### src/rtl/hazard_scoreboard.sv
`default_nettype none
// ============================================================================
// Module   : hazard_scoreboard
// Brief    : Tracks in-flight load/MDU destinations and stalls dependent IDs.
// Revision : 1.0 - initial release
// ============================================================================
module hazard_scoreboard #(
    parameter int RF_AWIDTH = 5,
    parameter int NUM_PEND  = 4,
    parameter int LOAD_LAT  = 1,
    parameter int MDU_LAT   = 8
) (
    input  logic                 clk,
    input  logic                 rst_n,
    input  logic                 id_valid,
    input  logic [RF_AWIDTH-1:0] id_rs1,
    input  logic [RF_AWIDTH-1:0] id_rs2,
    input  logic                 id_rs1_used,
    input  logic                 id_rs2_used,
    input  logic [RF_AWIDTH-1:0] id_rd,
    input  logic [1:0]           id_kind,
    input  logic                 branch_taken,
    input  logic                 jump_taken,
    input  logic                 flush_all,
    output logic                 data_stall,
    output logic                 ctrl_flush,
    output logic [3:0]           pend_cnt,
    output logic [31:0]          stall_cycles
);

    localparam logic [3:0]     c_LOAD_CNT = 4'(LOAD_LAT);
    localparam logic [3:0]     c_MDU_CNT  = 4'(MDU_LAT);
    localparam logic [1:0]     c_KIND_LOAD = 2'd1;
    localparam logic [1:0]     c_KIND_MDU  = 2'd2;
    localparam logic [3:0]     c_NUM_PEND  = 4'(NUM_PEND);

    logic [NUM_PEND-1:0]  r_valid;
    logic [RF_AWIDTH-1:0] r_rd  [NUM_PEND];
    logic [3:0]           r_cnt [NUM_PEND];
    logic [31:0]          r_stall_cycles;

    logic                 w_writes_late;
    logic                 w_match_rs1;
    logic                 w_match_rs2;
    logic                 w_match_rd;
    logic                 w_hit_rs1;
    logic                 w_hit_rs2;
    logic                 w_waw;
    logic                 w_full_stall;
    logic                 w_data_stall;
    logic                 w_issue;
    logic                 w_alloc;
    logic                 w_free_found;
    logic [NUM_PEND-1:0]  w_alloc_oh;
    logic [3:0]           w_pend_cnt;

    // Only loads and MDU ops with a real destination ever occupy an entry.
    assign w_writes_late = ((id_kind == c_KIND_LOAD) || (id_kind == c_KIND_MDU))
                           && (id_rd != '0);

    always_comb begin
        w_match_rs1  = 1'b0;
        w_match_rs2  = 1'b0;
        w_match_rd   = 1'b0;
        w_free_found = 1'b0;
        w_alloc_oh   = '0;
        w_pend_cnt   = 4'd0;
        for (int i = 0; i < NUM_PEND; i++) begin
            if (r_valid[i]) begin
                if (r_rd[i] == id_rs1) w_match_rs1 = 1'b1;
                if (r_rd[i] == id_rs2) w_match_rs2 = 1'b1;
                if (r_rd[i] == id_rd)  w_match_rd  = 1'b1;
                w_pend_cnt = w_pend_cnt + 4'd1;
            end else if (!w_free_found) begin
                w_alloc_oh[i] = 1'b1;
                w_free_found  = 1'b1;
            end
        end
    end

    assign ctrl_flush   = branch_taken | jump_taken;
    assign w_hit_rs1    = id_rs1_used && (id_rs1 != '0) && w_match_rs1;
    assign w_hit_rs2    = id_rs2_used && (id_rs2 != '0) && w_match_rs2;
    assign w_waw        = w_writes_late && w_match_rd;
    // Occupancy is the registered count; an entry retiring this cycle does not help.
    assign w_full_stall = w_writes_late && (w_pend_cnt == c_NUM_PEND);
    assign w_data_stall = id_valid && !ctrl_flush && !flush_all
                          && (w_hit_rs1 || w_hit_rs2 || w_waw || w_full_stall);
    assign w_issue      = id_valid && !w_data_stall && !ctrl_flush && !flush_all;
    assign w_alloc      = w_issue && w_writes_late && w_free_found;

    assign data_stall   = w_data_stall;
    assign pend_cnt     = w_pend_cnt;
    assign stall_cycles = r_stall_cycles;

    generate
        for (genvar g = 0; g < NUM_PEND; g++) begin : g_entry
            always_ff @(posedge clk or negedge rst_n) begin
                if (!rst_n) begin
                    r_valid[g] <= 1'b0;
                    r_rd[g]    <= '0;
                    r_cnt[g]   <= 4'd0;
                end else if (flush_all) begin
                    r_valid[g] <= 1'b0;
                    r_cnt[g]   <= 4'd0;
                end else if (w_alloc && w_alloc_oh[g]) begin
                    r_valid[g] <= 1'b1;
                    r_rd[g]    <= id_rd;
                    r_cnt[g]   <= (id_kind == c_KIND_LOAD) ? c_LOAD_CNT : c_MDU_CNT;
                end else if (r_valid[g]) begin
                    if (r_cnt[g] == 4'd1) begin
                        r_valid[g] <= 1'b0;
                    end
                    r_cnt[g] <= r_cnt[g] - 4'd1;
                end
            end
        end
    endgenerate

    always_ff @(posedge clk or negedge rst_n) begin
        if (!rst_n) begin
            r_stall_cycles <= 32'd0;
        end else if (w_data_stall && (r_stall_cycles != 32'hFFFF_FFFF)) begin
            r_stall_cycles <= r_stall_cycles + 32'd1;
        end
    end

endmodule
`default_nettype wire

### config.mk
export PLATFORM = asap7
export DESIGN_NAME = hazard_scoreboard
export DESIGN_NICKNAME = d
export VERILOG_FILES = /design/src/rtl/hazard_scoreboard.sv
export SDC_FILE = /design/constraint.sdc
export NUM_CORES = 1
export LEC_CHECK = 0
export BUFFER_PORTS_ARGS = -buffer_cell BUFx2_ASAP7_75t_R
export CAP_MARGIN = 20
export CORE_MARGIN = 0.5
export CORE_UTILIZATION = 59
export CORNER = TC
export CTS_CLUSTER_SIZE = 14
export DETAILED_ROUTE_END_ITERATION = 7
export PLACE_DENSITY = 0.81
export SLEW_MARGIN = 30
export SYNTH_ARGS = -nofsm -noshare
export SYNTH_HDL_FRONTEND = slang
export SYNTH_SLANG_ARGS = --single-unit
### constraint.sdc
# times in ps, capacitances in fF
create_clock -name clk -period 480 [get_ports clk]
set_input_delay 24 -clock clk [delete_from_list [all_inputs] [get_ports clk]]
set_output_delay 24 -clock clk [all_outputs]
set_load 2 [all_outputs]
==> impl_metrics.ini, run 1 <==
[yosys]
synth_top_cell_by_area = DFFASRHQNx1
syn_area_um2 = 68.31
synth_area_leaders = DFFASRHQNx1, XOR2x2, XNOR2x2
synth_xor_area_share_pct = 20.96
synth-seq-area-share_pct = 39.96
ys.flop_type = DFFASRHQNx1
yosysMostFrequentCell = DFFASRHQNx1
synth_comb_area_leader = XOR/XNOR gates
synth_cell_type_count = 38
synthArstFlopShare_pct = 100.0
yosys.area_share.simple_pct = 20.34
synth_top_cells_by_count = DFFASRHQNx1, XOR2x2, INVx1
postSynthCellCount = 454
syn_avg_cell_area_um2 = 0.1505
synth-compound-area-share_pct = 10.50
ys.warnings.count = 1
synthAdderAreaFrac_pct = 0.1921
ys_ff_latch = 72
synth_top_area_share_pct = 39.96

[floorplanning]
std_cell_rows = 39
die-width_um = 11.76
die_h_um = 11.76
coreArea_um2 = 112.6
start_util_pct = 60.67
ios = 63
die-area_um2 = 138.3

[grt]
grt_max_degree = 43
grt_pass1_vias = 4288
grt_pass1_wl_um = 2029
grt.total_usage_pct = 11.41
grt_overflow_total = 0

[power_and_ir_drop]
p_total_mw = 0.3239
p_leak_nw = 63.45
peakVddDrop_mv = 2.249
powerDensity_nw_per_um2 = 4114

[critical_path]
path_class = reg -> reg
arrival_ps = 508
slowest_stage = DFFASRHQNx1
r2r_cells = 8
crit_path_max_fanout = 31
critPathCaptureType = register
worstPathRequired_ps = 528
crit_chain = OR5x1 > OR3x1 > OR4x2 > OR3x1 > OA21x2 > NAND2x2 > OR5x1 > XNOR2x1
cp-start-kind = register
worst_path_largest_cell_delay_ps = 72

[timing]
min_period_over_period_pct = 95.86
tightest_slew_ps = 143.4
finalMaxSlewViolations = 0
finalSetupViolCount = 0
skew_ps = 3.817
slew-limit-headroom_pct = 55.18
hold_viol = 0
whs_ps = 2.336
rsz0062_at_grt = no
tns_ps = 0
setup_ws_ps = 19.85
fin_crit_ps = 460.1
fmax_mhz = 2173

[clock_tree]
root_buffer = BUFx4
cts_buffers = 9
cts.htree.levels = 3
cts_resized = 0
clock-sinks = 72
clock_latency_ps = 63
clk_path_buf_depth = 2
clk_pin_slew_ps = 24
cts_tree = built

[run_status]
status = finished, final reports clean

[placed_design]
gp_congestion = 0.5997
dp.cells = 651
place_area_um2 = 76.31
io_buffers = 61
dp_slack_ps = 20.12
hpwl_um = 910.9

[cells_and_area]
drive_above_1_share_pct = 38.69
nets = 617
antennaDiodeCount = 0
postLayoutCellArea_um2 = 78.72
final_cells = 675
fin_util_pct = 69.92
synthToLayoutAreaGrowth_pct = 15.24

[detailed_routing]
first_pass_iters = 4
vias = 4565
drc_errors = 0
drt-total-wl_um = 1229
wl_per_cell_um = 1.821
detailedRoute.firstIterationViolations = 79
drtAntennaViolNets = 0
vias_per_cell = 6.763

[job]
drv_cap = 0

[min_path]
hold_class = in -> reg
whs_path_depth = 2
==> layout by cell type (no fill, tap or decap), types with 14 or more instances in the layout <==
cell and n:
INVx1 54, AND3x1 14, AND4x1 17, OR4x1 18, TIEHIx1 72, DFFASRHQNx1 72, XOR2x2 55, OR3x1 22
BUFx2 70, OA21x2 20, XNOR2x2 19, NAND2x1 27, BUFx3 14
==> flip-flops by register name (all words and copies together), names as in the netlist <==
register and cells:
r_valid 4, r_cnt 16, stall_cycles 32, r_rd 20
==> cell families after synthesis <==
kind of cell | count (synthesis)
AOI/OAI and AO/OA | 63
xor gates and xnor gates | 88
adders and majority gates | 1
buffers and inverters | 81
DFF | 72
other | 2
and+or+nand+nor | 147
==> layer usage <==
layer / part of all wire (%) / wire length [um] / GRT usage, %
M6: 0 / 0 / 0
M4: 11 / 137 / 2.313
M3: 52 / 637 / 23.28
M2: 35 / 426 / 27.31
M7: 0 / 0 / 0
M5: 2.3 / 28 / 3.324
==> path summary, 6_finish.rpt <==
path | start | end | slack [ps]
worst max-delay path | stall_cycles[2] | stall_cycles[4] | 20
worst min-delay path | id_rd[0] | r_rd[0] | 2
worst max register to register | stall_cycles[2] | stall_cycles[4] | 20
worst min register to register | stall_cycles[31] | stall_cycles[31] | 60
max in group asynchronous | rst_n | r_rd[0] | 356
min in group asynchronous | rst_n | r_cnt[14] | 13
==> worst max-delay path: cells and delay by family (launching register included) <==
kind                      cells  cell delay, ps
xor gates and xnor gates      1              23
DFF                           1              72
AOI/OAI and AO/OA             1              29
and+or+nand+nor               6             313
==> repair_timing <==
action	in CTS	in global routing
setup buffers	0	0
hold buffers	5	3
hold endpoints to repair	33	4
==> power by group <==
group	internal [mW]	total [mW]	leakage (nW)	switching, mW
Combinational	0.0340	0.0615	49.4	0.0275
Clock	0.0617	0.127	2.26	0.0654
Sequential	0.126	0.135	11.8	0.00951
==> area by class of cell <==
type,count,area (um2)
Sequential cell,72,27.29
Inverter,54,2.362
Multi-Input combinational cell,299,35.52
Tie cell,73,3.193
Clock buffer,13,1.545
Timing Repair Buffer,83,6.255
Clock inverter,3,0.2770
Fill cell,555,33.87
Tap cell,78,2.274
Power figures use the tool's default switching activity.
==> run 2, diff against run 1 <==
--- a/config.mk
+++ b/config.mk
@@ -5,11 +5,13 @@
 export SDC_FILE = /design/constraint.sdc
 export NUM_CORES = 1
 export LEC_CHECK = 0
+export ABC_AREA = 1
 export BUFFER_PORTS_ARGS = -buffer_cell BUFx2_ASAP7_75t_R
 export CAP_MARGIN = 20
 export CORE_MARGIN = 0.5
-export CORE_UTILIZATION = 59
+export CORE_UTILIZATION = 60
 export CORNER = TC
+export CTS_BUF_LIST = BUFx4_ASAP7_75t_R
 export CTS_CLUSTER_SIZE = 14
 export DETAILED_ROUTE_END_ITERATION = 7
 export PLACE_DENSITY = 0.81
==> run 2 against run 1 <==
Fmax grew 4.8%. Global-route usage grew 0.32 points. First-iteration DRC count grew 25%. Non-clock buffer count shrank 8. Sequential power is essentially flat. Cell count grew 22%. Die area grew 17%. Clock power shrank 11%. Count of clock-buffer cells in the layout shrank 3. Cell area grew 16%. Synthesized area grew 21%. Sequential share of layout area shrank 4.7 points. Highest routed layer unchanged.
==> impl_metrics.ini, run 2 <==
[critical_path]
arrival_ps = 486
cp-start-kind = register
path_common_cell = NAND2x2
critPathCaptureType = register
worst_path_largest_cell_delay_ps = 83
path_class = reg -> reg
r2r_start = stall_cycles[0]
r2r_cells = 12
slowest_stage = DFFASRHQNx1
worstPathRequired_ps = 527
crit_chain = NOR2x2 > NAND2x2 > NOR2x2 > NAND2x2 > INVx2 > AND3x1 > NAND3x2 > NOR2x2 > NAND2x2 > NAND2x2 > NOR2x1 > XOR2x2
crit_path_max_fanout = 25
crit_start = stall_cycles[0]
timing.rr.end = stall_cycles[3]
r2r_slack_ps = 41

[floorplanning]
std_cell_rows = 43
start_util_pct = 60.79
ios = 63
die-width_um = 12.71
die_h_um = 12.71
die-area_um2 = 161.6
coreArea_um2 = 135.4

[timing]
finalMaxSlewViolations = 0
fmax_mhz = 2278
rsz0062_at_grt = no
tns_ps = 0
tightest_slew_ps = 151.4
fin_crit_ps = 439.0
min_period_over_period_pct = 91.47
finalSetupViolCount = 0
slew-limit-headroom_pct = 52.69
hold_viol = 0
skew_ps = 4.298

[yosys]
ys_ff_latch = 72
synth_top_area_share_pct = 33.16
synth_top_cell_by_area = DFFASRHQNx1
syn_avg_cell_area_um2 = 0.1332
synth_area_leaders = DFFASRHQNx1, NOR2x1, XOR2x2
ys.warnings.count = 1
ys.flop_type = DFFASRHQNx1
synthArstFlopShare_pct = 100.0
syn_area_um2 = 82.32
synth_top_cells_by_count = NOR2x1, DFFASRHQNx1, INVx1
synth-seq-area-share_pct = 33.16
postSynthCellCount = 618
yosysMostFrequentCell = NOR2x1
synth_cell_type_count = 34

[detailed_routing]
first_pass_iters = 3
vias = 5531
drc_errors = 0
wl_per_cell_um = 1.792
detailedRoute.firstIterationViolations = 99
drt-total-wl_um = 1477
drtAntennaViolNets = 0
vias_per_cell = 6.712

[power_and_ir_drop]
powerDensity_nw_per_um2 = 3643
p_leak_nw = 69.77
peakVddDrop_mv = 1.711

[cells_and_area]
multi_input_area_um2 = 47.44
synthToLayoutAreaGrowth_pct = 10.73
nets = 758
final_cell_mix = NOR2x1, DFFASRHQNx1, TIEHIx1, INVx1, BUFx2
seq_area_um2 = 27.29
fin_util_pct = 67.31
final_common_cell = NOR2x1
largest_reg_flops = 32
fillers = 708
antennaDiodeCount = 0
drive_above_1_share_pct = 27.64

[grt]
grt_pass1_vias = 5270
grt_overflow_total = 0
grt_pass1_wl_um = 2456
grt.total_usage_pct = 11.73
grt_max_degree = 26

[min_path]
min_from = id_rd[1]
whs_path_depth = 2
holdPathEnd = r_rd[6]
hold_class = in -> reg

[clock_tree]
cts_setup_buffers = 0
clock_latency_ps = 64
root_buffer = BUFx4
cts_tree = built
clock-sinks = 72
clk_path_buf_depth = 2
cts_buffers = 9
cts.htree.levels = 3
clk_pin_slew_ps = 24

[placed_design]
io_buffers = 61
hpwl_um = 1152
gp_congestion = 0.5723

[run_status]
status = finished, final reports clean

[job]
drv_cap = 0
-- run 2: cell count changes after synthesis, moves of 11 or more --
cell,delta
AND3x1,+15
AND4x1,-12
AO21x1,+22
AOI21x1,+16
BUFx3,+17
INVx1,+14
NAND2x1,+19
NAND3x1,+23
NOR2x1,+89
NOR3x1,+11
OAI21x1,+15
OR3x1,-18
XNOR2x1,-13
XOR2x2,-23
-- run 2: metrics by stage --
| stage | setup WS (ps) | instances | power [mW] | hold WS [ps] | area (um2) |
|---|---|---|---|---|---|
| global route | 24.27 | 824 | 0.3435 | 0.4946 | 91.15 |
| floorplan | 108.1 | 689 | 0.2110 | 2.837 | 85.42 |
| global placement | 59.32 | 799 | 0.2190 | 55.81 | 88.59 |
| finish | 40.96 | 824 | 0.3321 | 2.824 | 91.15 |
| CTS | 43.74 | 824 | 0.3333 | 0.3430 | 91.15 |
| detailed placement | 48.87 | 801 | 0.2212 | 37.25 | 89.08 |
-- run 2: how the worst max path moves through the flow --
stage	to	slack (ps)	cells past startpoint
4_1_cts	stall_cycles[3]	44	12
3_5_place_dp	stall_cycles[3]	49	12
2_1_floorplan	stall_cycles[17]	108	14
6_report	stall_cycles[3]	41	12
5_1_grt	stall_cycles[3]	24	12
3_3_place_gp	stall_cycles[12]	59	12
-- run 2: timing repair --
action,CTS,global route
hold buffers,7,0
endpoints found under the hold margin,26,0
setup endpoints to repair,0,0
resized for setup,0,0
-- run 2: report_power, final --
part           switching [mW]  internal, mW  total [mW]
registers              0.0132         0.124       0.138
clock network          0.0691        0.0438       0.113
logic                  0.0429        0.0387      0.0817
-- run 2: area by class of cell --
class	count	area share, %
multi-input cells	429	52.05
clock inverters	6	0.5918
clock buffers	10	1.120
well taps	86	2.751
repair buffers	75	6.462
flip-flops and latches	72	29.94
tie cells	73	3.503
inverters	73	3.583
-- run 2: metal layers --
metal / share of wire (%) / routed length, um / vias up / GRT usage (%)
M7: 0 / 0 / - / 0
M6: 0 / 0 / 0 / 0
M5: 2.6 / 38 / 0 / 2.931
M4: 9.0 / 133 / 46 / 3.100
M3: 53 / 776 / 309 / 24.91
M2: 36 / 529 / 3082 / 26.29
M1: - / - / 2094 / -
-- run 2: critical path: cells and delay by family, from the launching register on --
kind	cells	cell delay (ps)
XOR/XNOR	1	42
buffers and inverters	1	12
AND/OR/NAND/NOR	10	275
flip-flops	1	83
-- run 2: logic make-up after synthesis --
| group | after synthesis | share of synthesized area (%) |
|---|---|---|
| other | 2 | 0.1063 |
| AND/OR/NAND/NOR | 268 | 32.86 |
| buffers and inverters | 115 | 9.104 |
| AO/OA/AOI/OAI | 103 | 13.37 |
| XOR/XNOR | 58 | 11.41 |
| flip-flops | 72 | 33.16 |
==> run 3, diff against run 2 <==
--- a/config.mk
+++ b/config.mk
@@ -11,7 +11,7 @@
 export CORE_MARGIN = 0.5
 export CORE_UTILIZATION = 60
 export CORNER = TC
-export CTS_BUF_LIST = BUFx4_ASAP7_75t_R
+export CTS_BUF_LIST = BUFx8_ASAP7_75t_R
 export CTS_CLUSTER_SIZE = 14
 export DETAILED_ROUTE_END_ITERATION = 7
 export PLACE_DENSITY = 0.81
==> run 3 against run 2 <==
Die area stayed put. Setup slack improved by 2.2 ps. Largest cell class unchanged. Critical path depth is the same. Critical endpoint unchanged. Clock skew shrank 0.85 ps. Wire length increased by 0.14%. Non-clock buffer count shrank 4. Cell count fell by 0.49%. Register-to-register slack improved by 2 ps.
==> impl_metrics.ini, run 3 (synthesis results as in run 2) <==
[cells_and_area]
final_cell_mix = NOR2x1, DFFASRHQNx1, TIEHIx1, INVx1, BUFx2
fillers = 709
nets = 754
drive_above_1_share_pct = 27.11
synthToLayoutAreaGrowth_pct = 11.10
final_common_cell = NOR2x1
final_cells = 820
largest_reg_flops = 32
antennaDiodeCount = 0
fin_util_pct = 67.54

[critical_path]
slowest_stage = DFFASRHQNx1
path_class = reg -> reg
path_common_cell = NAND2x2
critPathCaptureType = register
worstPathRequired_ps = 516
crit_cells = 12
crit_path_max_fanout = 25
crit_buf_inv = 1
r2r_cells = 12
crit_family = simple AND/OR/NAND/NOR gates
worst_path_largest_cell_delay_ps = 80
arrival_ps = 473
cp-start-kind = register
crit_chain = NOR2x2 > NAND2x2 > NOR2x2 > NAND2x2 > INVx2 > AND3x1 > NAND3x2 > NOR2x2 > NAND2x2 > NAND2x2 > NOR2x1 > XOR2x2

[timing]
slew-limit-headroom_pct = 52.96
rsz0062_at_grt = no
skew_ps = 3.448
hold_viol = 0
tightest_slew_ps = 150.5
tns_ps = 0
fmax_mhz = 2289
finalMaxSlewViolations = 0
fin_crit_ps = 436.8
min_period_over_period_pct = 91.01
finalSetupViolCount = 0

[detailed_routing]
drt-total-wl_um = 1479
detailedRoute.firstIterationViolations = 95
first_pass_iters = 4
vias_per_cell = 6.670
drtAntennaViolNets = 0
wl_per_cell_um = 1.804
drc_errors = 0
vias = 5469

[power_and_ir_drop]
peakVddDrop_mv = 1.752
p_total_mw = 0.3613
powerDensity_nw_per_um2 = 3950
p_leak_nw = 70.48

[grt]
grt_max_degree = 26
grt_pass1_vias = 5239
grt_pass1_wl_um = 2463
grt_overflow_total = 0
grt.total_usage_pct = 11.81

[clock_tree]
clock-sinks = 72
cts_tree = built
cts_setup_buffers = 0
clock_latency_ps = 54
cts.htree.levels = 3
clk_path_buf_depth = 2
clk_pin_slew_ps = 17
cts_buffers = 9
root_buffer = BUFx8

[placed_design]
gp_congestion = 0.5723
io_buffers = 61
dp.cells = 801
hpwl_um = 1152

[job]
drv_cap = 0

[min_path]
hold_class = in -> reg
whs_path_depth = 3

[floorplanning]
std_cell_rows = 43
coreArea_um2 = 135.4
start_util_pct = 60.79
die_h_um = 12.71
die-width_um = 12.71
die-area_um2 = 161.6
ios = 63

[run_status]
status = finished, final reports clean
-- run 3: worst register-to-register path: stages, from the launching register on --
cell         delay (ps)
DFFASRHQNx1          80
NOR2x2               23
NAND2x2              15
NOR2x2               17
NAND2x2              12
INVx2                12
AND3x1               38
NAND3x2              18
NOR2x2               20
NAND2x2              23
NAND2x2              71
NOR2x1               47
XOR2x2               42
-- run 3: final cells by class --
cell class                      count  area, um2  share of cell area (%)
Clock buffer                        9      1.575                   1.722
Clock inverter                      7     0.5832                  0.6377
Inverter                           73      3.266                   3.571
Multi-Input combinational cell    429      47.44                   51.87
Sequential cell                    72      27.29                   29.84
Tap cell                           86      2.508                   2.742
Tie cell                           73      3.193                   3.491
Timing Repair Buffer               71      5.599                   6.121
-- run 3: metrics by stage --
step	cell area [um2]	hold WS (ps)	setup slack (ps)
after floorplan	85.42	2.837	108.1
after global placement	88.59	55.81	59.32
after detailed placement	89.08	37.25	48.87
after CTS	91.46	9.372	45.63
after global routing	91.46	10.49	26.36
final	91.46	10.83	43.16
-- run 3: worst paths after layout --
| path | from | to | slack, ps |
|---|---|---|---|
| setup / recovery | stall_cycles[0] | stall_cycles[3] | 43 |
| hold / removal | flush_all | r_cnt[12] | 11 |
| setup reg to reg | stall_cycles[0] | stall_cycles[3] | 43 |
| hold reg to reg | r_cnt[14] | r_cnt[14] | 55 |
| max in group asynchronous | rst_n | r_cnt[8] | 407 |
| min in group asynchronous | rst_n | stall_cycles[17] | 16 |
-- run 3: timing repair --
action                                 CTS  global route
endpoints found under the hold margin   14             0
resized for setup                        0             0
hold buffers                             3             0
-- run 3: metal layers --
layer / vias to the layer above / track usage, % / share of wire [%] / routed length (um)
M3: 310 / 25.12 / 53 / 781
M7: - / 0 / 0 / 0
M4: 45 / 2.559 / 8.6 / 127
M6: 0 / 0 / 0 / 0
M5: 0 / 3.574 / 2.8 / 42
M1: 2086 / - / - / -
M2: 3028 / 26.35 / 36 / 528
-- run 3: report_power, final --
group | internal [mW] | switching, mW | leakage (nW)
Combinational | 0.0383 | 0.0427 | 56.1
Clock | 0.0704 | 0.0716 | 2.81
Sequential | 0.125 | 0.0131 | 11.6
